### src/rtl/acs_survivor_unit.sv
// acs_survivor_unit
//   Add-compare-select and register-exchange survivor stage of the 4-state
//   (K=3, rate 1/2, generators 7/5) hard-decision Viterbi decoder.
//   State s = {u[t-1], u[t-2]}; input u moves the encoder to {u, u[t-1]}.
//
// Ports
//   clk        rising-edge clock
//   rst        asynchronous active-high reset
//   start      single-cycle frame restart (metrics, survivors, fill count)
//   in_valid   sym is valid this cycle (always accepted)
//   sym        received hard symbol, sym[1] = c0 (g=7), sym[0] = c1 (g=5)
//   p0..p3     survivor words of states 0..3, bit 2 oldest, bit 0 newest
//   control    index of the state with the minimum metric
//   out_valid  p*/control were updated this cycle
//   dec_bit    bit 2 of the survivor selected by control
//   dec_valid  dec_bit is meaningful (survivor depth filled)
module acs_survivor_unit #(
  parameter int unsigned PM_W    = 6,
  parameter int unsigned PM_INIT = 4
) (
  input  logic       clk,
  input  logic       rst,
  input  logic       start,
  input  logic       in_valid,
  input  logic [1:0] sym,
  output logic [2:0] p0,
  output logic [2:0] p1,
  output logic [2:0] p2,
  output logic [2:0] p3,
  output logic [1:0] control,
  output logic       out_valid,
  output logic       dec_bit,
  output logic       dec_valid
);

  localparam logic [PM_W-1:0] INIT_PM = PM_INIT[PM_W-1:0];
  localparam logic [PM_W:0]   PM_MAX  = {1'b0, {PM_W{1'b1}}};

  typedef enum logic {FILL, STEADY} state_t;

  state_t          state;
  logic [1:0]      fill_cnt;
  logic [PM_W-1:0] pm   [4];
  logic [2:0]      surv [4];

  logic [PM_W-1:0] src_pm   [4];
  logic [2:0]      src_surv [4];
  logic [PM_W:0]   cand0    [4];
  logic [PM_W:0]   cand1    [4];
  logic [PM_W:0]   new_pm   [4];
  logic [2:0]      new_surv [4];
  logic [PM_W-1:0] norm_pm  [4];
  logic [PM_W:0]   min_pm;
  logic [1:0]      best;
  logic [1:0]      cnt_next;

  // Hamming distance between the received symbol and the encoder output
  // for input u leaving state {u1, u2}.
  function automatic logic [1:0] branch_metric(input logic [1:0] rx,
                                               input logic u,
                                               input logic u1,
                                               input logic u2);
    logic [1:0] d;
    d = rx ^ {u ^ u1 ^ u2, u ^ u2};
    return {1'b0, d[1]} + {1'b0, d[0]};
  endfunction

  always_comb begin
    logic [1:0]    nb;
    logic [1:0]    pa;
    logic [1:0]    pb;
    logic [PM_W:0] diff;

    // A start coinciding with in_valid feeds the initial values to the ACS.
    for (int unsigned i = 0; i < 4; i++) begin
      src_pm[i]   = start ? ((i == 0) ? '0 : INIT_PM) : pm[i];
      src_surv[i] = start ? 3'b000 : surv[i];
    end

    // Next state n = {u, a}; predecessors {a,0} and {a,1}; tie keeps {a,0}.
    for (int unsigned n = 0; n < 4; n++) begin
      nb = n[1:0];
      pa = {nb[0], 1'b0};
      pb = {nb[0], 1'b1};
      cand0[n] = {1'b0, src_pm[pa]} +
                 {{(PM_W-1){1'b0}}, branch_metric(sym, nb[1], nb[0], 1'b0)};
      cand1[n] = {1'b0, src_pm[pb]} +
                 {{(PM_W-1){1'b0}}, branch_metric(sym, nb[1], nb[0], 1'b1)};
      if (cand1[n] < cand0[n]) begin
        new_pm[n]   = cand1[n];
        new_surv[n] = {src_surv[pb][1:0], nb[1]};
      end else begin
        new_pm[n]   = cand0[n];
        new_surv[n] = {src_surv[pa][1:0], nb[1]};
      end
    end

    // Strict compare: lowest index wins on equal metrics.
    best   = '0;
    min_pm = new_pm[0];
    for (int unsigned i = 1; i < 4; i++) begin
      if (new_pm[i] < min_pm) begin
        min_pm = new_pm[i];
        best   = i[1:0];
      end
    end

    for (int unsigned i = 0; i < 4; i++) begin
      diff       = new_pm[i] - min_pm;
      norm_pm[i] = (diff > PM_MAX) ? PM_MAX[PM_W-1:0] : diff[PM_W-1:0];
    end

    if (start)
      cnt_next = 2'd1;
    else if (fill_cnt == 2'd3)
      cnt_next = 2'd3;
    else
      cnt_next = fill_cnt + 2'd1;
  end

  always_ff @(posedge clk or posedge rst) begin
    if (rst) begin
      for (int unsigned i = 0; i < 4; i++) begin
        pm[i]   <= (i == 0) ? '0 : INIT_PM;
        surv[i] <= '0;
      end
      state     <= FILL;
      fill_cnt  <= '0;
      control   <= '0;
      out_valid <= 1'b0;
      dec_bit   <= 1'b0;
      dec_valid <= 1'b0;
    end else if (in_valid) begin
      for (int unsigned i = 0; i < 4; i++) begin
        pm[i]   <= norm_pm[i];
        surv[i] <= new_surv[i];
      end
      fill_cnt  <= cnt_next;
      state     <= (cnt_next == 2'd3) ? STEADY : FILL;
      control   <= best;
      out_valid <= 1'b1;
      dec_bit   <= new_surv[best][2];
      // A restarting frame is never decided, even if the old one was steady.
      dec_valid <= (cnt_next == 2'd3) || ((state == STEADY) && !start);
    end else if (start) begin
      for (int unsigned i = 0; i < 4; i++) begin
        pm[i]   <= (i == 0) ? '0 : INIT_PM;
        surv[i] <= '0;
      end
      state     <= FILL;
      fill_cnt  <= '0;
      control   <= '0;
      out_valid <= 1'b0;
      dec_bit   <= 1'b0;
      dec_valid <= 1'b0;
    end else begin
      out_valid <= 1'b0;
      dec_valid <= 1'b0;
    end
  end

  assign p0 = surv[0];
  assign p1 = surv[1];
  assign p2 = surv[2];
  assign p3 = surv[3];

endmodule

### config.mk
export PLATFORM = asap7
export DESIGN_NAME = acs_survivor_unit
export DESIGN_NICKNAME = d
export VERILOG_FILES = /design/src/rtl/acs_survivor_unit.sv
export SDC_FILE = /design/constraint.sdc
export NUM_CORES = 1
export LEC_CHECK = 0
export CAP_MARGIN = 5
export CORE_AREA = 1 1 17.8 18
export CORNER = BC
export DETAILED_ROUTE_END_ITERATION = 8
export DIE_AREA = 0 0 18.8 19
export DONT_BUFFER_PORTS = 1
export MAX_ROUTING_LAYER = M5
export PLACE_DENSITY_LB_ADDON = 0.2
export SKIP_LAST_GASP = 1
export SLEW_MARGIN = 5
export SYNTH_ARGS = -nofsm -noshare
export SYNTH_HDL_FRONTEND = slang
export SYNTH_SLANG_ARGS = --single-unit
### constraint.sdc
# times in ps, capacitances in fF
create_clock -name clk -period 1070 [get_ports clk]
set_clock_uncertainty 10 [all_clocks]
set_input_delay 53.5 -clock clk [delete_from_list [all_inputs] [get_ports clk]]
set_output_delay 53.5 -clock clk [all_outputs]
set_load 2 [all_outputs]
== After elaboration in Yosys (flattened, before gate mapping) ==
Index checks and enable logic that the tools add are counted.
Storage, ports and cells
  flip-flop bits (word level): 44
  memory bits (writable): 0
  memories: 0
  output and inout bits: 17
  latch bits: 0
  input port bits: 6
  ROM bits: 0
Cells by class
  magnitude comparators: 12
  eq/ne operators: 2
  reduce and logical (&&, ||, !) cells: 4
  bitwise operators: 4
  multiply operators: 0
  add/subtract/negate cells: 17
  muxes and demuxes: 44
  shift operators: 0
  div/mod/pow operators: 0
Operators by type and width (count)
  6-bit by 2-bit adder with 7-bit output: 8
  7-bit < comparator: 7
  7-bit 2-to-1 mux: 7
  24-bit 2-to-1 mux: 2
  6-bit 2-to-1 mux: 8
  7-bit by 6-bit > comparator with 1-bit output, second input constant: 4
  7-bit subtractor: 4
  12-bit 2-to-1 mux: 2
  2-bit 2-to-1 mux: 11
  3-bit 2-to-1 mux: 6
  1-bit by 1-bit adder with 2-bit output: 4
  1-bit 2-to-1 mux: 7
  3-bit binary-select mux with 2-bit select: 1
  2-bit equality test, second input constant: 2
  3-bit >= comparator, second input constant: 1
  2-bit inverter with 3-bit output: 1
  2-bit by 1-bit adder with 2-bit output, second input constant: 1
  1-bit inverter: 2
  2-bit inverter: 1
  2-bit nonzero test: 1
  1-bit logical AND: 1
  1-bit logical NOT: 1
  1-bit logical OR: 1

== Logic depth before layout (Yosys ltp) ==
Gate-level depths: netlist of the first run.
  depth after elaboration: 16
  gate-level depth with buffers: 40

== Least setup slack after synthesis of the first run ==
Ideal clock, no wire load.
  path type: input -> register
  from: input start
  to: register pm[11] (netlist bit)
  required time: 1045.2 ps
  setup slack: 150.5 ps
  data arrival time: 894.8 ps
  cell stages on the path: 37
  path buffers: 11
  cells stage by stage: BUFx3 > BUFx6f > BUFx4f > BUFx3 > BUFx2 > BUFx2 > NOR2x1 > FAx1 > OR4x1 > BUFx6f > OR3x1 > AO32x2 > OR2x2 > OA211x2 > AO211x2 > AO221x1 > OA211x2 > OR2x2 > BUFx6f > NAND2x2 > AO21x1 > BUFx6f > AOI211x1 > AO211x2 > BUFx6f > AND3x1 > OR4x1 > OR5x2 > OA21x2 > BUFx6f > OA21x2 > NAND2x1 > FAx1 > OR3x1 > OR4x1 > AOI21x1 > OA31x2
Between the ends
  cells in the longest elaborated chain, start to end: 14
  elaborated cells on any way between the ends: 31
  those cells by class: add/sub: 9; order compare: 8; mux: 13; reduce/logical: 1
Ends and longest elaborated chain
  start: declaration: RTL line 23  | input logic start,
  6-bit 2-to-1 mux: RTL line 76  | src_pm[i] = start ? ((i == 0) ? '0 : INIT_PM) : pm[i];
  6-bit by 2-bit adder with 7-bit output, on equally long branches: RTL line 87, 85
  7-bit < comparator: RTL line 89  | if (cand1[n] < cand0[n]) begin
  7-bit 2-to-1 mux: RTL line 89
  7-bit < comparator: RTL line 102  | if (new_pm[i] < min_pm) begin
  7-bit 2-to-1 mux: RTL line 102
  7-bit < comparator: RTL line 102
  7-bit 2-to-1 mux: RTL line 102
  7-bit < comparator: RTL line 102
  7-bit 2-to-1 mux: RTL line 102
  7-bit subtractor: RTL line 109  | diff = new_pm[i] - min_pm;
  7-bit by 6-bit > comparator with 1-bit output: RTL line 110  | norm_pm[i] = (diff > PM_MAX) ? PM_MAX[PM_W-1:0] : diff[PM_W-1:0];
  6-bit 2-to-1 mux: RTL line 110
  24-bit 2-to-1 mux: RTL line 133  | end else if (in_valid) begin
  end signal: indexed assignment: RTL line 124  | pm[i] <= (i == 0) ? '0 : INIT_PM;
  end signal: indexed assignment: RTL line 135  | pm[i] <= norm_pm[i];
  end signal: indexed assignment: RTL line 147  | pm[i] <= (i == 0) ? '0 : INIT_PM;
  end: declaration: RTL line 43  | logic [PM_W-1:0] pm [4];
Parallel ways exist; a longest one is shown, timed or not.
A chain may end at the register's enable or synchronous reset.

== Worst setup path in the final report of the first run ==
  from: register pm[12] (netlist bit)
  to: register pm[11] (netlist bit)
Between the ends
  cells in the longest elaborated chain, start to end: 14
  elaborated cells on any way between the ends: 17
  those cells by class: add/sub: 3; order compare: 6; mux: 8
Ends and longest elaborated chain
  6-bit 2-to-1 mux *: RTL line 76
  6-bit by 2-bit adder with 7-bit output: RTL line 87  | cand1[n] = {1'b0, src_pm[pb]} +
  7-bit < comparator: RTL line 89
  7-bit 2-to-1 mux: RTL line 89
  7-bit < comparator: RTL line 102
  7-bit 2-to-1 mux: RTL line 102
  7-bit < comparator: RTL line 102
  7-bit 2-to-1 mux: RTL line 102
  7-bit < comparator: RTL line 102
  7-bit 2-to-1 mux: RTL line 102
  7-bit subtractor *: RTL line 109
  7-bit by 6-bit > comparator with 1-bit output: RTL line 110
  6-bit 2-to-1 mux *: RTL line 110
  24-bit 2-to-1 mux *: RTL line 133
Mark *: on every way between the ends. The rest lies on a longest branch, timed or not.

==> metrics.md, run 1 <==
| Metric | Value |
|---|---|
| Area enclosed by the die boundary | `around 360 sq um` |
| Largest net degree at the start of global routing | `64` |
| Die Width | `18.80 um` |
| Inserted Clock Buffers | `5` |
| Clock latency on the worst-skew pair | `~46 ps` |
| Total of max-cap violations | `0` |
| Result of the run | `finished, final reports clean` |
| Vertical die dimension | `19 um` |
| Most common library cell in the layout ignoring fill and taps | `AO21x1_ASAP7_75t_R` |
| Sum of routed wire segments on M2 | `between 1000 and 1500 um` |
| Worst hold margin | `1.908 ps` |
| Starting utilization of the core area | `between 30% and 40%` |
| Post-Synthesis Cell Area | `97.44 sq um` |
| Number of buffers inserted to repair setup after CTS | `0` |
| FP Rows | `62` |
| Clock slew seen by the registers of the worst setup and hold paths | `21 ps` |
| NumNets Final | `818` |
| Setup crit start kind | `flip-flop` |
| Max Root-Sink Buffers | `2` |
| CTS Hold Bufs | `1` |
| Antenna diode count | `0` |
| Count of TritonRoute iterations in the first routing pass | `4` |
| Worst Path Max Fanout | `20` |
| Distinct cells, synth | `54` |
| Num ports | `23` |
| Final setup TNS | `0 ps` |
| Syn Area/Cell | `0.1212 sq um` |
| RSZ-0062 raised after global routing | `no` |
| Slew of the pin with the lowest slew margin | `171.1 ps` |
| Mean routed wirelength per cell | `~2.9 um` |
| Slew margin rel. | `46.54%` |
| Clock root cell | `BUFx4_ASAP7_75t_R` |
| Delay of the slowest cell on the worst path | `86 ps` |
| Yosys warning total | `1` |
| Area of the core | `280.2 sq um` |
| Share of the yosys chip area belonging to registers | `14.78%` |
| Remaining antenna violation count | `0` |
| Highest clock rate | `1.050 GHz` |
| GRT overflow | `0` |
| Final Max Tran Viols | `0` |
| Crit share post-route | `89.01%` |
| Most used cells in the layout excluding fill and tap cells | `AO21x1_ASAP7_75t_R (59), NAND2x1_ASAP7_75t_R (57), INVx1_ASAP7_75t_R (53)` |
| Flip-flop and latch count after synthesis | `38` |
| Vias in the first global route | `6719` |
| Setup violators final | `0` |
| Post-cts resize count | `0` |
| Category of the worst setup path capture point | `flip-flop` |
| Wire length of the first global-routing pass | `around 3900 um` |
| Total half-perimeter wirelength after legalization and detailed placement | `2089 um` |
| Gate Count Post-Synth | `804` |
| Classification of the worst-slack hold path | `in -> reg` |
| Via count | `7662` |
| CTS tree | `built` |
| Routed wire length on M4 | `roughly 220 um` |
| Shortest period the worst path allows | `952.4 ps` |
| Slowest cell on the critical path | `AOI211x1_ASAP7_75t_R` |
| Initial DRC count | `214` |
| Worst path required time | `approximately 1100 ps` |
| DR vias/cell | `8.256` |
| Global-route total usage across every layer | `between 10% and 20%` |
| Number of failing hold endpoints at the final stage | `0` |
| Kind of critical path | `reg -> reg` |
| Total number of clock tree sinks | `38` |
| Critical Path AT | `977 ps` |
| # H-tree levels | `2` |
| M3 wirelength from detailed routing | `1326 um` |
| Area Growth Syn to Fin | `1.571%` |
| Remaining DRCs | `0` |
| Routability cong. | `0.6894` |
| Placement-stage worst setup slack | `127.7 ps` |
| Routed WL | `2645 um` |
| IO buf count | `0` |
| Cell Count Post-Placement | `918` |
| Post-route worst setup slack | `117.6 ps` |
| Share of final-layout standard cells stronger than drive strength 1 | `about 36%` |
| Number of standard cells in the final layout excluding fillers | `928` |
## cells in the mapped netlist, drive strengths merged
library cell / n / area [sq um]
AOI211: 10 / 1.750
OA31: 13 / 2.843
NOR3: 7 / 1.123
AOI22: 13 / 1.895
TIEHI: 1 / 0.04374
OR3: 44 / 3.849
NAND2: 59 / 5.278
AO32: 7 / 0.8311
NOR2: 46 / 4.024
BUF: 54 / 5.088
XOR2: 12 / 1.925
AND5: 1 / 0.2916
OR5: 3 / 0.3645
AO221: 11 / 1.618
OA21: 41 / 4.184
AND3: 30 / 2.624
OR2: 36 / 3.237
OA22: 11 / 1.604
OA33: 1 / 0.1458
OAI21: 28 / 3.266
AO22: 5 / 0.6561
AO211: 10 / 2.333
AND2: 42 / 3.674
OA221: 1 / 0.2333
AO33: 1 / 0.1458
AND4: 5 / 0.5103
OA222: 1 / 0.1750
INV: 55 / 2.479
MAJ: 21 / 2.756
OR4: 15 / 1.545
OA211: 40 / 4.666
TIELO: 1 / 0.04374
OAI22: 5 / 0.7290
XNOR2: 38 / 6.124
AO31: 1 / 0.2333
AO21: 61 / 5.365
NAND3: 3 / 0.4811
AOI21: 21 / 2.449
FA: 9 / 1.837
DFFASRHQN: 38 / 14.41
AOI221: 3 / 0.6124
## logic make-up after synthesis
group / count (synthesis) / share of synthesized area (%)
compound gates: 284 / 36.68
simple gates: 291 / 27.71
other cells: 2 / 0.08978
buf+inv: 109 / 7.766
flops: 38 / 14.78
xor+xnor: 50 / 8.260
fa+ha+maj: 30 / 4.713
## critical path: cells and delay by family, from the launching register on
kind	cells	cell delay (ps)
adder cells (fa/ha/maj)	2	64
buffers and inverters	1	12
AND/OR/NAND/NOR	11	299
AO/OA/AOI/OAI	15	479
flip-flops	1	61
## cell type report
| class | instances | area [sq um] |
|---|---|---|
| Fill cell | 1435 | 181.3 |
| Multi-Input combinational cell | 655 | 75.38 |
| Sequential cell | 38 | 14.41 |
| Tap cell | 124 | 3.616 |
| Inverter | 55 | 2.479 |
| Tie cell | 42 | 1.837 |
| Clock buffer | 5 | 0.5103 |
| Timing Repair Buffer | 6 | 0.4957 |
| Clock inverter | 3 | 0.2479 |
## state kept, by name, indices dropped and copies added (netlist names)
| signal | flops |
|---|---|
| pm | 24 |
| control | 2 |
| fill_cnt | 2 |
| p1 | 2 |
| p3 | 2 |
| dec_bit | 1 |
| dec_valid | 1 |
| out_valid | 1 |
| p0 | 1 |
| p2 | 1 |
| state | 1 |
## layer usage
metal / global-route usage (%) / vias to the layer above / part of all wire [%]
M1: - / 2835 / -
M2: 21.49 / 4425 / 40
M3: 18.26 / 380 / 50
M4: 2.132 / 22 / 8.4
M5: 1.220 / 0 / 1.2
M6: - / 0 / 0
M7: - / - / 0
## path summary, 6_finish.rpt
kind	startpoint	endpoint	slack (ps)	cells past startpoint
worst max-delay path	pm[12]$_DFFE_PP0P_	pm[11]$_DFFE_PP0P_	118	29
worst min-delay path	in_valid	out_valid$_DFF_PP0_	2	1
max in group asynchronous	rst	pm[8]$_DFFE_PP1P_	988	2
worst max register to register	pm[12]$_DFFE_PP0P_	pm[11]$_DFFE_PP0P_	118	29
worst min register to register	p0[2]$_DFFE_PP0P_	p0[2]$_DFFE_PP0P_	39	2
min in group asynchronous	rst	p3[0]$_DFFE_PP0P_	10	2
## metrics by stage
stage | instance area (sq um) | util (%)
5_1_grt | 98.97 | 35.32
3_3_place_gp | 98.07 | 34.99
6_report | 98.97 | 35.32
2_1_floorplan | 99.19 | -
3_5_place_dp | 98.07 | 34.99
4_1_cts | 98.90 | 35.29
Power of run 1 is not shown: default switching activity piles up to over one toggle a cycle in this logic, so the estimate is an artifact.
==> run 2: changes to the inputs <==
HOLD_SLACK_MARGIN = 2.0   (was default)
==> run 2 against run 1 <==
  * Hold slack improved by 2.5 ps
  * Sequential cell count did not move
  * Routed wire length rose by 1.3%
  * First-iteration DRC count fell by 2.8%
  * Fmax fell by 0.30%
  * Via count rose by 0.94%
  * Critical path depth fell by 2
  * Critical endpoint is now pm[23]$_DFFE_PP0P_
==> metrics.md, run 2 (synthesis results as in run 1) <==
| Metric | Value |
|---|---|
| Result of the run | `finished, final reports clean` |
| Number of standard cells in the final layout excluding fillers | `930` |
| CP Buf/Inv Count | `0` |
| Classification of the worst-slack hold path | `in -> reg` |
| Largest net degree at the start of global routing | `63` |
| # H-tree levels | `2` |
| Inserted Clock Buffers | `5` |
| Startpoint of the worst hold path | `in_valid` |
| CP top delay family | `compound AO/OA/AOI/OAI gates` |
| FP Rows | `62` |
| Global-route total usage across every layer | `11.64%` |
| Kind of critical path | `reg -> reg` |
| Total of max-cap violations | `0` |
| Wire length of the first global-routing pass | `3911 um` |
| Routability cong. | `0.6894` |
| RSZ-0062 raised after global routing | `no` |
| Area Growth Syn to Fin | `1.721%` |
| Final Max Tran Viols | `0` |
| Setup crit start kind | `flip-flop` |
| Vertical die dimension | `19 um` |
| Number of failing hold endpoints at the final stage | `0` |
| Clock latency on the worst-skew pair | `46 ps` |
| Top register by number of flip-flops | `pm` |
| Total number of clock tree sinks | `38` |
| IO buf count | `0` |
| Count of TritonRoute iterations in the first routing pass | `4` |
| Mean routed wirelength per cell | `2.881 um` |
| Slew margin rel. | `46.76%` |
| Post-cts resize count | `0` |
| Worst Path Max Fanout | `20` |
| Area of the core | `between 200 and 300 sq um` |
| Via count | `about 7700` |
| GRT overflow | `0` |
| Routed WL | `2679 um` |
| Critical Path AT | `979 ps` |
| Slew of the pin with the lowest slew margin | `170.4 ps` |
| Cell Count Post-Placement | `roughly 920` |
| Delay of the slowest cell on the worst path | `85 ps` |
| M3 wirelength from detailed routing | `~1300 um` |
| Total half-perimeter wirelength after legalization and detailed placement | `2089 um` |
| Max Root-Sink Buffers | `2` |
| Highest clock rate | `approximately 1.0 GHz` |
| Remaining antenna violation count | `0` |
| Area enclosed by the die boundary | `~360 sq um` |
| Antenna diode count | `0` |
| Flip-flop count of the largest register, all copies and words added | `24` |
| Slowest cell on the critical path | `AOI211x1_ASAP7_75t_R` |
| Category of the worst setup path capture point | `flip-flop` |
| Setup violators final | `0` |
| Clock slew seen by the registers of the worst setup and hold paths | `21 ps` |
| DR vias/cell | `8.316` |
| Most common library cell in the layout ignoring fill and taps | `AO21x1_ASAP7_75t_R` |
| Worst reg2reg startpoint | `pm[12]$_DFFE_PP0P_` |
| Worst path required time | `1094 ps` |
| Shortest period the worst path allows | `955.3 ps` |
| Final setup TNS | `0 ps` |
| Vias in the first global route | `~6700` |
| Sum of routed wire segments on M2 | `1078 um` |
| Crit share post-route | `approximately nine tenths` |
| Final cell utilization of the core | `35.37%` |
| Share of final-layout standard cells stronger than drive strength 1 | `a little over a third` |
| Clock root cell | `BUFx4_ASAP7_75t_R` |
| Num ports | `23` |
| Routed wire length on M4 | `roughly 220 um` |
| Remaining DRCs | `0` |
| Uppermost layer routed | `M5` |
| Die Width | `18.80 um` |
| Initial DRC count | `208` |
| Starting utilization of the core area | `roughly a third` |
| NumNets Final | `820` |
| Most used cells in the layout excluding fill and tap cells | `AO21x1_ASAP7_75t_R (59), NAND2x1_ASAP7_75t_R (57), INVx1_ASAP7_75t_R (53)` |
| CTS tree | `built` |
| Worst setup startpoint | `pm[12]$_DFFE_PP0P_` |
run 2: changes by cell type in the layout (fill, tap and decap cells not counted):
cell | previous run | this run
BUFx2_ASAP7_75t_R | 2 | 4
run 2: through the flow:
| step | setup WS [ps] | hold WS, ps | instance area, sq um |
|---|---|---|---|
| floorplan | 150.5 | 33.53 | 99.19 |
| global placement | 129.8 | 36.48 | 98.07 |
| detailed placement | 127.7 | 36.86 | 98.07 |
| CTS | 129.4 | 2.369 | 98.97 |
| global route | 90.20 | 4.696 | 99.11 |
| finish | 114.7 | 4.412 | 99.11 |
run 2: layout make-up:
cell class | count | area (sq um)
Clock buffer | 5 | 0.5103
Clock inverter | 3 | 0.2479
Fill cell | 1434 | 181.1
Inverter | 55 | 2.479
Multi-Input combinational cell | 655 | 75.38
Sequential cell | 38 | 14.41
Tap cell | 124 | 3.616
Tie cell | 42 | 1.837
Timing Repair Buffer | 8 | 0.6415
run 2: metal layers:
metal  vias up  GRT usage [%]
M1        2839              -
M4          30          2.143
M6           0              -
M2        4485          21.58
M3         380          18.33
M7           -              -
M5           0          1.220
run 2: final timing paths:
path	slack (ps)	cells past startpoint	end
worst max-delay path	115	27	pm[23]$_DFFE_PP0P_
worst min-delay path	4	1	pm[13]$_DFFE_PP0P_
worst max register to register	115	27	pm[23]$_DFFE_PP0P_
worst min register to register	39	2	p0[2]$_DFFE_PP0P_
max in group asynchronous	987	2	pm[2]$_DFFE_PP1P_
min in group asynchronous	11	2	p3[0]$_DFFE_PP0P_
run 2: worst register-to-register path: cells and delay by family (launching register included):
family / cells / stage delay (ps)
and+or+nand+nor: 11 / 328
AOI/OAI and AO/OA: 14 / 482
DFF: 1 / 61
adders and majority gates: 2 / 65
run 2: what timing repair did:
item / in CTS / in global routing
hold buffers: 2 / 2
hold endpoints to repair: 5 / 2
setup buffers: 0 / 0
Power of run 2 is left out for the same reason.
